<file path="src/rtl/heart_beat_pkg.sv">
// Shared types and sizing helpers for the heart-beat position controller
// and the display logic that decodes its position.
package heart_beat_pkg;

    typedef enum logic {
        ST_RUN  = 1'b0,
        ST_STOP = 1'b1
    } state_e;

    localparam int unsigned DEF_CNT_W     = 4;
    localparam int unsigned DEF_NUM_STEPS = 8;

    // Width of a counter holding 0..n-1, never narrower than one bit
    function automatic int unsigned cnt_width(input int unsigned n);
        return (n <= 2) ? 1 : $clog2(n);
    endfunction

    function automatic int unsigned div_width(input int unsigned clk_freq,
                                              input int unsigned tick_hz);
        return cnt_width(clk_freq / tick_hz);
    endfunction

    function automatic int unsigned db_width(input int unsigned clk_freq,
                                             input int unsigned debounce_ms);
        return cnt_width((clk_freq / 1000) * debounce_ms);
    endfunction

endpackage

</file>
<file path="src/rtl/key_debounce.sv">
// Two-flop synchronizer plus stable-time debouncer for one raw input;
// publishes the accepted level and a one-cycle pulse on an accepted 1->0.
module key_debounce
    import heart_beat_pkg::*;
#(
    parameter int unsigned DB_CYC = 4
) (
    input  logic clk_in,
    input  logic rst_in,
    input  logic raw_in,
    output logic level_out,
    output logic press_out
);

    localparam int unsigned CW = cnt_width(DB_CYC);

    logic          sync_q1;
    logic          sync_q2;
    logic [CW-1:0] stable_cnt;

    // Level flips on the DB_CYC-th consecutive differing sample; any match restarts
    always_ff @(posedge clk_in or posedge rst_in) begin
        if (rst_in) begin
            sync_q1    <= 1'b1;
            sync_q2    <= 1'b1;
            level_out  <= 1'b1;
            press_out  <= 1'b0;
            stable_cnt <= '0;
        end else begin
            sync_q1   <= raw_in;
            sync_q2   <= sync_q1;
            press_out <= 1'b0;
            if (sync_q2 == level_out) begin
                stable_cnt <= '0;
            end else if (stable_cnt == CW'(DB_CYC - 1)) begin
                level_out  <= sync_q2;
                press_out  <= ~sync_q2;
                stable_cnt <= '0;
            end else begin
                stable_cnt <= stable_cnt + 1'b1;
            end
        end
    end

endmodule

</file>
<file path="src/rtl/heart_beat_ctrl.sv">
// Run/pause/step controller for the heart-beat position counter, driven
// from a single system clock with a tick enable instead of a 1 Hz domain.
module heart_beat_ctrl
    import heart_beat_pkg::*;
#(
    parameter int unsigned CLK_FREQ    = 12000000,
    parameter int unsigned TICK_HZ     = 1,
    parameter int unsigned DEBOUNCE_MS = 20,
    parameter int unsigned NUM_STEPS   = DEF_NUM_STEPS,
    parameter int unsigned CNT_W       = DEF_CNT_W
) (
    input  logic             clk_in,
    input  logic             rst_in,
    input  logic             key_pause_n_in,
    input  logic             key_step_n_in,
    input  logic             dir_sw_in,
    output logic [CNT_W-1:0] pos_out,
    output logic             step_out,
    output logic             dir_out,
    output logic             wrap_out,
    output logic             running_out
);

    localparam int unsigned DIV    = CLK_FREQ / TICK_HZ;
    localparam int unsigned DB_CYC = (CLK_FREQ / 1000) * DEBOUNCE_MS;
    localparam int unsigned DIV_W  = div_width(CLK_FREQ, TICK_HZ);

    localparam logic [CNT_W-1:0] POS_MAX   = CNT_W'(NUM_STEPS - 1);
    localparam logic [DIV_W-1:0] PRESC_MAX = DIV_W'(DIV - 1);

    logic pause_press;
    logic step_press;
    logic dir_level;
    logic pause_level_unused;
    logic step_level_unused;
    logic dir_press_unused;

    key_debounce #(.DB_CYC(DB_CYC)) u_db_pause (
        .clk_in   (clk_in),
        .rst_in   (rst_in),
        .raw_in   (key_pause_n_in),
        .level_out(pause_level_unused),
        .press_out(pause_press)
    );

    key_debounce #(.DB_CYC(DB_CYC)) u_db_step (
        .clk_in   (clk_in),
        .rst_in   (rst_in),
        .raw_in   (key_step_n_in),
        .level_out(step_level_unused),
        .press_out(step_press)
    );

    key_debounce #(.DB_CYC(DB_CYC)) u_db_dir (
        .clk_in   (clk_in),
        .rst_in   (rst_in),
        .raw_in   (dir_sw_in),
        .level_out(dir_level),
        .press_out(dir_press_unused)
    );

    state_e           state;
    state_e           state_nxt;
    logic [DIV_W-1:0] presc;
    logic             tick;
    logic             do_step;

    // Pause toggles the state; in STOP a simultaneous step press is dropped
    always_comb begin
        state_nxt = state;
        tick      = 1'b0;
        do_step   = 1'b0;
        if (state == ST_RUN) begin
            tick    = (presc == PRESC_MAX);
            do_step = tick;
        end else begin
            do_step = step_press & ~pause_press;
        end
        if (pause_press) begin
            state_nxt = (state == ST_RUN) ? ST_STOP : ST_RUN;
        end
    end

    always_ff @(posedge clk_in or posedge rst_in) begin
        if (rst_in) begin
            state       <= ST_RUN;
            presc       <= '0;
            pos_out     <= '0;
            step_out    <= 1'b0;
            wrap_out    <= 1'b0;
            dir_out     <= 1'b1;
            running_out <= 1'b1;
        end else begin
            state       <= state_nxt;
            running_out <= (state_nxt == ST_RUN);
            step_out    <= do_step;
            wrap_out    <= 1'b0;
            // Prescaler only advances across RUN->RUN cycles, so RUN entry sees zero
            if (state == ST_RUN && state_nxt == ST_RUN && !tick) begin
                presc <= presc + 1'b1;
            end else begin
                presc <= '0;
            end
            if (do_step) begin
                dir_out <= dir_level;
                if (dir_level) begin
                    wrap_out <= (pos_out == POS_MAX);
                    pos_out  <= (pos_out == POS_MAX) ? '0 : pos_out + 1'b1;
                end else begin
                    wrap_out <= (pos_out == '0);
                    pos_out  <= (pos_out == '0) ? POS_MAX : pos_out - 1'b1;
                end
            end
        end
    end

endmodule
</file>
<file path="config.mk">
export PLATFORM = ihp-sg13g2
export DESIGN_NAME = heart_beat_ctrl
export DESIGN_NICKNAME = d
export VERILOG_FILES = /design/src/rtl/heart_beat_pkg.sv /design/src/rtl/key_debounce.sv /design/src/rtl/heart_beat_ctrl.sv
export SDC_FILE = /design/constraint.sdc
export NUM_CORES = 1
export LEC_CHECK = 0
export ABC_AREA = 1
export BUFFER_PORTS_ARGS = -buffer_cell sg13g2_buf_2
export CORE_MARGIN = 30
export CORE_UTILIZATION = 51
export CTS_CLUSTER_SIZE = 6
export DETAILED_ROUTE_END_ITERATION = 7
export HOLD_SLACK_MARGIN = 0.06
export PLACE_DENSITY = 0.71
export SYNTH_ARGS = -nofsm -noshare
export SYNTH_HDL_FRONTEND = slang
export SYNTH_SLANG_ARGS = --single-unit
</file>
<file path="constraint.sdc">
create_clock -name clk_in -period 3.8 [get_ports clk_in]
set_clock_uncertainty 0.15 [all_clocks]
set_input_delay 0.76 -clock clk_in [delete_from_list [all_inputs] [get_ports clk_in]]
set_output_delay 0.76 -clock clk_in [all_outputs]
set_load 0.01 [all_outputs]
</file>
==> out/summary.json, run 1 <==
{
  "finalWeightedCongestion": {"value": 0.498},
  "synth.cell_area": {"value": 0.00783, "unit": "sq mm"},
  "globalRouteOverflowTotal": {"value": 0},
  "grt_first_pass_wirelength": {"value": 17300, "unit": "microns"},
  "cts_post_setup_buffers_inserted": {"value": 0},
  "clk-insertion-delay-late": {"value": 340, "unit": "ps"},
  "cap_viol_max_count": {"value": 0},
  "worst_ep_required_time": {"value": 3870, "unit": "ps"},
  "grt_antenna_before_repair": {"value": 0},
  "violations": {"value": "max-fanout violations"},
  "dieHeight": {"value": 184, "unit": "microns"},
  "starting_utilization_of_the_core_area": {"value": 52.5, "unit": "%"},
  "ys_ff_latch": {"value": 98},
  "dr.pass1.iters": {"value": 4},
  "maxSlewViolCount": {"value": 0},
  "largest_net_degree_at_the_start_of_global_routing": {"value": 17},
  "layout-drive-gt1-share": {"value": 9.21, "unit": "%"},
  "core_region_area": {"value": 0.0149, "unit": "sq mm"},
  "grt_util_all_layers": {"value": 4.33, "unit": "%"},
  "setup_viol": {"value": 0},
  "whs": {"value": 118, "unit": "ps"},
  "placement.io_buffers": {"value": 12},
  "antenna_diodes": {"value": 0},
  "drc_errors": {"value": 0},
  "wire_length_reported_by_the_detailed_router": {"value": 10200, "unit": "microns"},
  "postLayoutSetupSlackWorst": {"value": 1620, "unit": "ps"},
  "critPathMaxFanout": {"value": 5},
  "clockRootBuffer": {"value": "sg13g2_buf_4"},
  "yosysSeqAreaShare": {"value": 61.3, "unit": "%"},
  "worst_case_clock_buffer_depth": {"value": 2},
  "drt_iter0_drc": {"value": 113},
  "post_cts.resized_instances": {"value": 0},
  "cts_max_level": {"value": 4},
  "synth.lib_cells_used.distinct": {"value": 24},
  "layout.filler_cells": {"value": 783},
  "num_vias": {"value": 3015},
  "most_instantiated_library_cell_after_synthesis": {"value": "sg13g2_nor2_1"},
  "worstPathArrival": {"value": 2250, "unit": "ps"},
  "flow.area_growth_from_synthesis": {"value": 9.47, "unit": "%"},
  "timing.hold.worst.class": {"value": "flop to flop"},
  "synth_common_cells": {"value": "sg13g2_nor2_1, sg13g2_dfrbpq_1, sg13g2_inv_1"},
  "synth_comb_area_leader": {"value": "simple AND/OR/NAND/NOR gates"},
  "postSynthCellCount": {"value": 470},
  "dp_hpwl": {"value": 7630, "unit": "microns"},
  "placement.setup.worst_slack": {"value": 1650, "unit": "ps"},
  "synth-compound-area-share": {"value": 1.27, "unit": "%"},
  "synthMuxAreaShare": {"value": 0.232, "unit": "%"},
  "yosys.area_share.simple": {"value": 29.1, "unit": "%"},
  "synth_warnings": {"value": 1},
  "synth.top_cell.area_share": {"value": 61.3, "unit": "%"},
  "route.antenna.remaining_nets": {"value": 0},
  "vias_in_the_first_global_route": {"value": 3122},
  "floorplan.die.width": {"value": 184, "unit": "microns"},
  "irDropWorstVdd": {"value": 1970, "unit": "uV"},
  "postSynth.topFlopCell": {"value": "sg13g2_dfrbpq_1"},
  "period_minus_slack": {"value": 2180, "unit": "ps"},
  "synthXorXnorAreaFrac": {"value": 2.22, "unit": "%"},
  "synthesis.area_per_instance": {"value": 16.7, "unit": "sq um"},
  "tightest_slew": {"value": 295, "unit": "ps"},
  "finalNetCount": {"value": 525},
  "share_of_the_clock_period_used_by_the_worst_path": {"value": 57.4, "unit": "%"},
  "cts.reportedPaths.clkPinSlew": {"value": 40, "unit": "ps"},
  "numCtsBuffers": {"value": 17},
  "outcome": {"value": "finished, violations left"},
  "type_of_element_launching_the_critical_path": {"value": "flop"},
  "placed_cell_area": {"value": 0.00806, "unit": "sq mm"},
  "finalHoldViolations": {"value": 0},
  "wl_per_cell": {"value": 19.2, "unit": "microns"},
  "ios": {"value": 13},
  "leakagePower": {"value": 437, "unit": "nW"},
  "die_area": {"value": 0.0338, "unit": "sq mm"},
  "grt_setup_unrepaired": {"value": "no"},
  "number_of_max_fanout_violations_in_the_final_report": {"value": 1},
  "timing.setup.tns": {"value": 0, "unit": "ps"},
  "netlist_top_cells_area": {"value": "sg13g2_dfrbpq_1, sg13g2_nor2_1, sg13g2_nor3_1"},
  "final_util": {"value": 57.5, "unit": "%"},
  "critPathCaptureType": {"value": "flop"},
  "routed_via_density": {"value": 5.67},
  "well_tap_count": {"value": 0},
  "p_per_area": {"value": 235, "unit": "mW/mm^2"},
  "cts_tree": {"value": "done"},
  "syn_nets": {"value": 475},
  "finish.instance_area": {"value": 0.00857, "unit": "sq mm"},
  "placementRows": {"value": 32},
  "slew_headroom": {"value": 88.3, "unit": "%"},
  "timing.setup.critical_path_class": {"value": "flop to flop"},
  "tritoncts_num_sinks": {"value": 98},
  "yosysTopAreaCell": {"value": "sg13g2_dfrbpq_1"},
  "clock.fmax": {"value": 459, "unit": "MHz"}
}
-- worst max-delay path, cell delays in order (launching register included) --
cell and delay (ps):
sg13g2_dfrbpq_1 200, sg13g2_nand2_2 80, sg13g2_nor3_2 130, sg13g2_nand3_1 170, sg13g2_nor3_2 190, sg13g2_nand4_1 310, sg13g2_nor3_2 180, sg13g2_nand3_1 220
sg13g2_nor3_2 200, sg13g2_nand2_2 90, sg13g2_nand2_2 40, sg13g2_nor2b_2 90
-- cell type report --
class                           count  area [sq um]  area share (%)
Timing Repair Buffer               37           318            3.70
Sequential cell                    98          4800            56.0
Clock buffer                       17           392            4.57
Inverter                           77           419            4.89
Clock inverter                     14          76.2           0.889
Multi-Input combinational cell    289          2570            30.0
-- final timing paths --
check | start | endpoint | slack, ps | depth (start not counted)
max in group asynchronous | rst_in | u_db_dir.level_out | 2010 | 6
min | u_db_pause.stable_cnt[0] | u_db_pause.stable_cnt[0] | 120 | 1
min reg2reg | u_db_pause.stable_cnt[0] | u_db_pause.stable_cnt[0] | 120 | 1
min in group asynchronous | rst_in | u_db_step.stable_cnt[1] | 570 | 2
max reg2reg | presc[0] | presc[23] | 1620 | 11
max | presc[0] | presc[23] | 1620 | 11
-- stage by stage --
stage	power [mW]	std cells
finish	2.01	532
detailed placement	1.45	498
global route	2.06	532
floorplan	1.44	470
CTS	2.03	532
global placement	1.44	498
-- report_power, final --
part | internal [mW] | switching (mW) | total [mW]
Sequential | 1.40 | 0.00298 | 1.40
Combinational | 0.00968 | 0.0219 | 0.0316
Clock | 0.329 | 0.252 | 0.582
Total | 1.74 | 0.277 | 2.01
-- registers in the layout, summed over array words and instances, names as in the netlist, 4 cells and up --
register	flops
presc	24
u_db_dir.stable_cnt	18
u_db_pause.stable_cnt	18
u_db_step.stable_cnt	18
pos_out	4
-- layout by cell type (no fill, tap or decap), drive strengths merged --
cell	synthesis	final
and2	3	3
inv	77	91
dfrbpq	98	98
nor2b	16	16
mux2	1	1
o21ai	8	8
xor2	6	6
nand3b	2	2
buf	6	51
nor2	100	100
nand2b	2	2
nor4	5	5
nor3	79	79
nand3	6	6
nand2	46	46
and3	1	1
a21oi	3	3
nand4	5	5
xnor2	6	6
dlygate4sd3	0	3
-- metal layers --
metal,wire length (microns),global-route usage (%)
Metal3,4380,6.80
Metal5,0,0
Metal4,149,0
Metal2,5670,10.9
-- cells by family (layout without fill, tap and decap cells) --
kind of cell | after synthesis | count (layout)
AOI/OAI and AO/OA | 11 | 11
muxes | 1 | 1
DFF | 98 | 98
xor gates and xnor gates | 12 | 12
and+or+nand+nor | 265 | 265
buffers and inverters | 83 | 145
-- repair_timing --
action	4_1_cts	5_1_grt
hold endpoints to repair	3	0
hold buffers	3	0
endpoints found under the setup margin	0	0
Power figures use the tool's default switching activity.
==> inputs of run 2 (changes only) <==
--- a/config.mk
+++ b/config.mk
@@ -5,14 +5,14 @@
 export SDC_FILE = /design/constraint.sdc
 export NUM_CORES = 1
 export LEC_CHECK = 0
-export ABC_AREA = 1
+export ABC_AREA = 0
 export BUFFER_PORTS_ARGS = -buffer_cell sg13g2_buf_2
 export CORE_MARGIN = 30
 export CORE_UTILIZATION = 51
 export CTS_CLUSTER_SIZE = 6
 export DETAILED_ROUTE_END_ITERATION = 7
 export HOLD_SLACK_MARGIN = 0.06
-export PLACE_DENSITY = 0.71
+export PLACE_DENSITY = 0.73
 export SYNTH_ARGS = -nofsm -noshare
 export SYNTH_HDL_FRONTEND = slang
 export SYNTH_SLANG_ARGS = --single-unit
==> constraint.sdc (replaced) <==
create_clock -name clk_in -period 1.82 [get_ports clk_in]
set_clock_uncertainty 0.15 [all_clocks]
set_input_delay 0.364 -clock clk_in [delete_from_list [all_inputs] [get_ports clk_in]]
set_output_delay 0.364 -clock clk_in [all_outputs]
set_load 0.01 [all_outputs]
==> run 2 against run 1 <==
The flow still finishes with violations (max-fanout violations). Wire length grew 9.3%. Global-route usage grew 0.12 points. Worst setup slack got worse by 1300 ps. Sequential power is 110% higher. Non-clock buffer count grew 8. Sequential share of layout area shrank 3.4 points. Clock power grew 110%. Critical endpoint is now u_db_pause.stable_cnt[16]. Largest cell class unchanged.
==> out/summary.json, run 2 <==
{
  "metal4RoutedLength": {"value": 91, "unit": "microns", "change": "-39%"},
  "setup_viol": {"value": 0, "change": "unchanged"},
  "placement.io_buffers": {"value": 12, "change": "unchanged"},
  "clock.fmax": {"value": 683, "unit": "MHz", "change": "+49%"},
  "wl_per_cell": {"value": 21.3, "unit": "microns", "change": "+11%"},
  "synth.lib_cells_used.distinct": {"value": 31, "change": "+29%"},
  "core_region_area": {"value": 0.0165, "unit": "sq mm", "change": "+11%"},
  "drt_iter0_drc": {"value": 104, "change": "-8.0%"},
  "dr.pass1.iters": {"value": 4, "change": "unchanged"},
  "cts_tree": {"value": "done"},
  "worst_ep_required_time": {"value": 1870, "unit": "ps", "change": "-2000 ps"},
  "layout.filler_cells": {"value": 888, "change": "+13%"},
  "globalRouteOverflowTotal": {"value": 0, "change": "unchanged"},
  "postSynth.topFlopCell": {"value": "sg13g2_dfrbpq_1"},
  "number_of_max_fanout_violations_in_the_final_report": {"value": 1, "change": "unchanged"},
  "layout-drive-gt1-share": {"value": 7.66, "unit": "%", "change": "-1.5 points"},
  "clockRootBuffer": {"value": "sg13g2_buf_4"},
  "power_switching": {"value": 598, "unit": "uW", "change": "+120%"},
  "slew_headroom": {"value": 87.9, "unit": "%", "change": "-0.34 points"},
  "grt_first_pass_wirelength": {"value": 19000, "unit": "microns", "change": "+9.9%"},
  "holdBufCountCts": {"value": 5, "change": "+2"},
  "starting_utilization_of_the_core_area": {"value": 51.4, "unit": "%", "change": "-1.1 points"},
  "maxSlewViolCount": {"value": 0, "change": "unchanged"},
  "multiInputGateArea": {"value": 0.00337, "unit": "sq mm", "change": "+31%"},
  "mostFrequentLayoutCell": {"value": "sg13g2_dfrbpq_1"},
  "cap_viol_max_count": {"value": 0, "change": "unchanged"},
  "tightest_slew": {"value": 303, "unit": "ps", "change": "+8.45 ps"},
  "swShare": {"value": 14.1, "unit": "%", "change": "+0.37 points"},
  "synth_common_cells": {"value": "sg13g2_dfrbpq_1, sg13g2_nor2_1, sg13g2_xor2_1"},
  "worst_case_clock_buffer_depth": {"value": 2, "change": "unchanged"},
  "critPathMaxFanout": {"value": 6, "change": "+1"},
  "floorplan.die.width": {"value": 189, "unit": "microns", "change": "+2.8%"},
  "period_minus_slack": {"value": 1470, "unit": "ps", "change": "-715 ps"},
  "drc_errors": {"value": 0, "change": "unchanged"},
  "placementRows": {"value": 34, "change": "+6.3%"},
  "netlist_top_cells_area": {"value": "sg13g2_dfrbpq_1, sg13g2_xor2_1, sg13g2_nor2_1"},
  "ios": {"value": 13, "change": "unchanged"},
  "most_instantiated_library_cell_after_synthesis": {"value": "sg13g2_dfrbpq_1"},
  "yosysTopAreaCell": {"value": "sg13g2_dfrbpq_1"},
  "type_of_element_launching_the_critical_path": {"value": "flop"},
  "finalNetCount": {"value": 515, "change": "-1.9%"},
  "fin_total_pwr": {"value": 4.23, "unit": "mW", "change": "+110%"},
  "postSynthCellCount": {"value": 466, "change": "-0.85%"},
  "numCtsBuffers": {"value": 17, "change": "unchanged"},
  "top_register": {"value": "presc"},
  "outcome": {"value": "finished, violations left"},
  "leakagePower": {"value": 506, "unit": "nW", "change": "+16%"},
  "ys_ff_latch": {"value": 98, "change": "unchanged"},
  "num_vias": {"value": 3179, "change": "+5.4%"},
  "worstPathArrival": {"value": 1520, "unit": "ps", "change": "-730 ps"},
  "dieHeight": {"value": 189, "unit": "microns", "change": "+2.8%"},
  "crit_chain": {"value": "nand4_1 > nor2_2 > buf_1 > nand4_1 > xor2_1 > nor2_1"},
  "synth.top_cell.area_share": {"value": 56.5, "unit": "%", "change": "-4.8 points"},
  "grt_setup_unrepaired": {"value": "no"},
  "critPathCaptureType": {"value": "flop"},
  "timing.critical_path.mode_cell": {"value": "sg13g2_nand4_1"},
  "syn_nets": {"value": 471, "change": "-0.84%"},
  "largest_net_degree_at_the_start_of_global_routing": {"value": 17, "change": "unchanged"},
  "vias_in_the_first_global_route": {"value": 3278, "change": "+5.0%"},
  "largest_reg_flops": {"value": 24, "change": "unchanged"},
  "seq_power_share": {"value": 69.3, "unit": "%", "change": "-0.2 points"},
  "share_comb_of_total_power": {"value": 1.7, "unit": "%", "change": "about the same"},
  "antenna_diodes": {"value": 0, "change": "unchanged"},
  "die_area": {"value": 0.0358, "unit": "sq mm", "change": "+5.7%"},
  "metal2Wirelength": {"value": 6230, "unit": "microns", "change": "+9.9%"},
  "routed_via_density": {"value": 6.09, "change": "+7.5%"},
  "synth.cell_area": {"value": 0.00850, "unit": "sq mm", "change": "+8.5%"},
  "top_library_cells_by_usage_in_the_layout_fill_and_taps_aside": {"value": "sg13g2_dfrbpq_1, sg13g2_nor2_1, sg13g2_xor2_1"},
  "tritoncts_num_sinks": {"value": 98, "change": "unchanged"},
  "timing.setup.critical_path_class": {"value": "flop to flop"},
  "dp_hpwl": {"value": 8080, "unit": "microns", "change": "+5.9%"},
  "violations": {"value": "max-fanout violations"},
  "synth_warnings": {"value": 1, "change": "unchanged"},
  "wire_length_reported_by_the_detailed_router": {"value": 11100, "unit": "microns", "change": "+9.3%"},
  "irDropWorstVdd": {"value": 4130, "unit": "uV", "change": "+110%"},
  "timing.setup.tns": {"value": 0, "unit": "ps", "change": "unchanged"},
  "route.antenna.remaining_nets": {"value": 0, "change": "unchanged"},
  "cts_max_level": {"value": 4, "change": "unchanged"},
  "critPathTopFamily": {"value": "simple AND/OR/NAND/NOR gates"},
  "metal3_wirelength": {"value": 4820, "unit": "microns", "change": "+10%"},
  "share_of_the_clock_period_used_by_the_worst_path": {"value": 80.5, "unit": "%", "change": "+23 points"},
  "p_per_area": {"value": 463, "unit": "mW/mm^2", "change": "+97%"},
  "path_buf_inv": {"value": 1, "change": "+1"},
  "finalHoldViolations": {"value": 0, "change": "unchanged"},
  "synthesis.area_per_instance": {"value": 18.2, "unit": "sq um", "change": "+9.5%"},
  "timing.hold.worst.class": {"value": "flop to flop"},
  "sequential_cell_area": {"value": 0.00480, "unit": "sq mm", "change": "unchanged"},
  "well_tap_count": {"value": 0, "change": "unchanged"},
  "intPower": {"value": 3.63, "unit": "mW", "change": "+110%"},
  "grt_util_all_layers": {"value": 4.45, "unit": "%", "change": "+0.12 points"},
  "cts.reportedPaths.clkPinSlew": {"value": 40, "unit": "ps", "change": "about the same"},
  "cpPeakStageDelay": {"value": 270, "unit": "ps", "change": "-40 ps"},
  "cts_post_setup_buffers_inserted": {"value": 0, "change": "unchanged"},
  "power.clock.fraction": {"value": 28.9, "unit": "%", "change": "about the same"},
  "flow.area_growth_from_synthesis": {"value": 7.41, "unit": "%"},
  "finalWeightedCongestion": {"value": 0.489, "change": "-1.9%"},
  "clk-insertion-delay-late": {"value": 340, "unit": "ps", "change": "about the same"},
  "post_cts.resized_instances": {"value": 0, "change": "unchanged"},
  "slowest_stage": {"value": "sg13g2_nand4_1"},
  "grt_antenna_before_repair": {"value": 0, "change": "unchanged"},
  "yosysSeqAreaShare": {"value": 56.5, "unit": "%", "change": "-4.8 points"}
}
[run 2: worst reg2reg max path, stage delays in order (launching register included)]
cell and delay [ps]:
sg13g2_dfrbpq_1 230, sg13g2_nand4_1 270, sg13g2_nor2_2 170, sg13g2_buf_1 160, sg13g2_nand4_1 150, sg13g2_xor2_1 130
sg13g2_nor2_1 70
[run 2: power by group through the flow]
| stage | logic [mW] | clock network [mW] | registers, mW |
|---|---|---|---|
| CTS | 0.0755 | 1.26 | 2.93 |
| floorplan | 0.0463 | 0 | 2.96 |
| finish | 0.0735 | 1.22 | 2.93 |
| detailed placement | 0.0686 | 0 | 2.96 |
| global placement | 0.0667 | 0 | 2.96 |
| global route | 0.0836 | 1.34 | 2.93 |
[run 2: cells by family (layout without fill, tap and decap cells)]
kind of cell | count (synthesis) | in the layout | share of synthesized area (%)
AO/OA/AOI/OAI | 15 | 15 | 1.66
XOR/XNOR | 75 | 75 | 12.8
buffers and inverters | 38 | 94 | 3.93
flip-flops | 98 | 98 | 56.5
multiplexers | 3 | 3 | 0.640
AND/OR/NAND/NOR | 237 | 237 | 24.5
[run 2: worst paths after layout]
path                                           from                   endpoint  slack (ps)  cells after the start
max                        u_db_pause.stable_cnt[0]  u_db_pause.stable_cnt[16]         350                      6
min                                u_db_dir.sync_q1           u_db_dir.sync_q2          60                      0
max reg2reg                u_db_pause.stable_cnt[0]  u_db_pause.stable_cnt[16]         350                      6
min reg2reg                        u_db_dir.sync_q1           u_db_dir.sync_q2          60                      0
max in group asynchronous                    rst_in   u_db_step.stable_cnt[15]         920                      4
min in group asynchronous                    rst_in  u_db_pause.stable_cnt[17]         120                      2
[run 2: per-layer routing]
layer | part of all wire (%) | up-vias | GRT usage [%]
Metal5 | 0 | - | 0
Metal4 | 0.82 | 0 | 0
Metal3 | 43 | 20 | 6.97
Metal2 | 56 | 1442 | 11.3
Metal1 | - | 1717 | -
[run 2: layout make-up]
type / instances / share of cell area (%)
Timing Repair Buffer: 45 / 4.33
Clock buffer: 17 / 4.29
Multi-Input combinational cell: 330 / 36.9
Sequential cell: 98 / 52.6
Clock inverter: 14 / 0.835
Inverter: 18 / 1.09
[run 2: through the flow]
step | std cells | setup slack, ps | utilization [%] | hold slack [ps] | cell area, sq um
after floorplan | 466 | 242 | - | 33.6 | 8500
after global placement | 486 | 376 | 51.9 | 33.9 | 8580
after detailed placement | 486 | 349 | 51.9 | 34.2 | 8580
after CTS | 522 | 346 | 55.2 | 65.3 | 9130
after global routing | 522 | 202 | 55.2 | 74.8 | 9130
final | 522 | 355 | 55.2 | 64.1 | 9130
==> inputs of run 3 (changes only) <==
==> constraint.sdc (replaced) <==
create_clock -name clk_in -period 1.3 [get_ports clk_in]
set_clock_uncertainty 0.15 [all_clocks]
set_input_delay 0.26 -clock clk_in [delete_from_list [all_inputs] [get_ports clk_in]]
set_output_delay 0.26 -clock clk_in [all_outputs]
set_load 0.01 [all_outputs]
==> run 3 against run 2 <==
The flow finishes with violations (max-fanout violations, negative setup slack). First-iteration DRC count is 45% higher. Largest cell class unchanged. Power is 40% higher. Final area is 8.2% higher. Hold slack worse by 0.51 ps. Utilization is 4.5 points higher. Sequential power is 40% higher. Sequential share of layout area is 3.9 points lower. Via count is 9.0% higher. Maximum frequency is 8.3% higher.
==> out/summary.json, run 3 (synthesis results as in run 2) <==
{
  "p_per_area": {"value": 601, "unit": "mW/mm^2", "change": "+30%"},
  "leakagePower": {"value": 471, "unit": "nW", "change": "-6.8%"},
  "critPathMaxFanout": {"value": 3, "change": "-3"},
  "placement.setup.worst_slack": {"value": -75.6, "unit": "ps", "change": "-424 ps"},
  "tightest_slew": {"value": 229, "unit": "ps", "change": "-74.5 ps"},
  "grt_util_all_layers": {"value": 4.65, "unit": "%", "change": "+0.20 points"},
  "largest_net_degree_at_the_start_of_global_routing": {"value": 17, "change": "unchanged"},
  "period_minus_slack": {"value": 1350, "unit": "ps", "change": "-113 ps"},
  "cts.reportedPaths.clkPinSlew": {"value": 40, "unit": "ps", "change": "about the same"},
  "placed_cells_incl_taps": {"value": 532, "change": "+9.5%"},
  "wire_length_reported_by_the_detailed_router": {"value": 12100, "unit": "microns", "change": "+8.8%"},
  "drt_iter0_drc": {"value": 151, "change": "+45%"},
  "placement.io_buffers": {"value": 12, "change": "unchanged"},
  "cts_max_level": {"value": 4, "change": "unchanged"},
  "numCtsBuffers": {"value": 17, "change": "unchanged"},
  "slew_headroom": {"value": 90.9, "unit": "%", "change": "+3.0 points"},
  "routed_via_density": {"value": 5.81, "change": "-4.7%"},
  "grt_setup_unrepaired": {"value": "yes"},
  "finalNetCount": {"value": 590, "change": "+15%"},
  "vias_in_the_first_global_route": {"value": 3573, "change": "+9.0%"},
  "setup_viol": {"value": 10, "change": "+10"},
  "maxSlewViolCount": {"value": 0, "change": "unchanged"},
  "dr.pass1.iters": {"value": 4, "change": "unchanged"},
  "metal2Wirelength": {"value": 6920, "unit": "microns", "change": "+11%"},
  "mostFrequentLayoutCell": {"value": "sg13g2_dfrbpq_1"},
  "die_area": {"value": 0.0358, "unit": "sq mm", "change": "unchanged"},
  "wl_per_cell": {"value": 20.3, "unit": "microns", "change": "-4.9%"},
  "grt_first_pass_wirelength": {"value": 20200, "unit": "microns", "change": "+6.0%"},
  "dieHeight": {"value": 189, "unit": "microns", "change": "unchanged"},
  "type_of_element_launching_the_critical_path": {"value": "flop"},
  "timing.hold.worst.class": {"value": "flop to flop"},
  "flow.area_growth_from_synthesis": {"value": 16.2, "unit": "%"},
  "violations": {"value": "max-fanout violations, negative setup slack"},
  "worstPathArrival": {"value": 1420, "unit": "ps", "change": "-100 ps"},
  "well_tap_count": {"value": 0, "change": "unchanged"},
  "outcome": {"value": "finished, violations left"},
  "grt_antenna_before_repair": {"value": 0, "change": "unchanged"},
  "antenna_diodes": {"value": 0, "change": "unchanged"},
  "metal3_wirelength": {"value": 4970, "unit": "microns", "change": "+3.2%"},
  "finalHoldViolations": {"value": 0, "change": "unchanged"},
  "worst_case_clock_buffer_depth": {"value": 2, "change": "unchanged"},
  "clockRootBuffer": {"value": "sg13g2_buf_4"},
  "tritoncts_num_sinks": {"value": 98, "change": "unchanged"},
  "number_of_max_fanout_violations_in_the_final_report": {"value": 1, "change": "unchanged"},
  "clock.fmax": {"value": 739, "unit": "MHz", "change": "+8.3%"},
  "dp_hpwl": {"value": 8550, "unit": "microns", "change": "+5.8%"},
  "num_vias": {"value": 3466, "change": "+9.0%"},
  "starting_utilization_of_the_core_area": {"value": 51.4, "unit": "%", "change": "unchanged"},
  "layout-drive-gt1-share": {"value": 14.4, "unit": "%", "change": "+6.7 points"},
  "core_region_area": {"value": 0.0165, "unit": "sq mm", "change": "unchanged"},
  "critPathCaptureType": {"value": "flop"},
  "route.antenna.remaining_nets": {"value": 0, "change": "unchanged"},
  "finalWeightedCongestion": {"value": 0.488, "change": "about the same"},
  "globalRouteOverflowTotal": {"value": 0, "change": "unchanged"},
  "cap_viol_max_count": {"value": 0, "change": "unchanged"},
  "top_register": {"value": "presc"},
  "placementRows": {"value": 34, "change": "unchanged"},
  "top_library_cells_by_usage_in_the_layout_fill_and_taps_aside": {"value": "sg13g2_dfrbpq_1, sg13g2_nor2_1, sg13g2_buf_1"},
  "cts_tree": {"value": "done"},
  "ios": {"value": 13, "change": "unchanged"},
  "irDropWorstVdd": {"value": 11600, "unit": "uV", "change": "+180%"},
  "drc_errors": {"value": 0, "change": "unchanged"},
  "timing.setup.critical_path_class": {"value": "flop to flop"},
  "metal4RoutedLength": {"value": 226, "unit": "microns", "change": "+150%"},
  "stdcell_count": {"value": 597, "change": "+14%"},
  "worst_ep_required_time": {"value": 1370, "unit": "ps", "change": "-500 ps"},
  "share_of_the_clock_period_used_by_the_worst_path": {"value": 104, "unit": "%", "change": "+24 points"},
  "largest_reg_flops": {"value": 24, "change": "unchanged"},
  "postLayoutSetupSlackWorst": {"value": -52.4, "unit": "ps", "change": "-407 ps"},
  "r2r_setup_slack": {"value": -50, "unit": "ps", "change": "-410 ps"},
  "clk-insertion-delay-late": {"value": 340, "unit": "ps", "change": "about the same"},
  "floorplan.die.width": {"value": 189, "unit": "microns", "change": "unchanged"}
}
[run 3: cell count changes in the layout (fill, tap and decap cells not counted), sizes merged]
| cell | delta |
|---|---|
| buf | +74 |
| dlygate4sd3 | +1 |
[run 3: what timing repair did]
item                                    in CTS  in global routing
hold buffers                                 6                  0
pin swaps                                    7                 19
resized for setup                            6                 30
endpoints found under the hold margin        8                  0
setup buffers                               10                 18
endpoints found under the setup margin      14                 53
[run 3: layout make-up]
class | instances | area (sq um)
clock inverters | 14 | 76.2
clock buffers | 17 | 392
inverters | 18 | 103
fillers | 824 | 6650
flip-flops and latches | 98 | 4810
multi-input cells | 330 | 3420
repair buffers | 120 | 1070
[run 3: metrics by stage]
step	power, mW	utilization, %	hold WS (ps)	instance area [sq um]	setup TNS (ps)
final	5.93	59.8	63.6	9880	-196
after global routing	6.09	59.8	82.5	9880	-1720
after CTS	5.98	58.2	67.0	9610	0
after detailed placement	4.26	54.1	34.5	8950	-160
after global placement	4.25	54.1	38.2	8950	-2.69
after floorplan	4.21	-	33.6	8510	0
[run 3: critical path, cell delays in order (launching register included)]
cell and delay (ps):
sg13g2_dfrbpq_1 190, sg13g2_buf_2 80, sg13g2_nand3_1 160, sg13g2_nor4_2 250
sg13g2_buf_1 130, sg13g2_buf_1 80, sg13g2_nand2_2 50, sg13g2_xor2_1 100
sg13g2_nor2_1 50
[run 3: metal layers]
metal,GRT usage [%],vias to the layer above,part of all wire (%)
Metal1,-,1861,-
Metal5,0,-,0
Metal3,7.08,54,41
Metal2,12.1,1551,57
Metal4,0,0,1.9
[run 3: where the power goes]
part           switching (mW)  internal, mW  total (mW)
clock network           0.747         0.961        1.71
logic                  0.0726        0.0477       0.120
registers              0.0142          4.09        4.10
total                   0.834          5.10        5.93
[run 3: path summary, 6_finish.rpt]
path / depth (start not counted) / start / endpoint
worst min-delay path: 0 / u_db_dir.sync_q1 / u_db_dir.sync_q2
min in group asynchronous: 3 / rst_in / presc[9]
max in group asynchronous: 5 / rst_in / step_out
worst max register to register: 8 / presc[2] / presc[13]
worst max-delay path: 8 / presc[2] / presc[13]
worst min register to register: 0 / u_db_dir.sync_q1 / u_db_dir.sync_q2
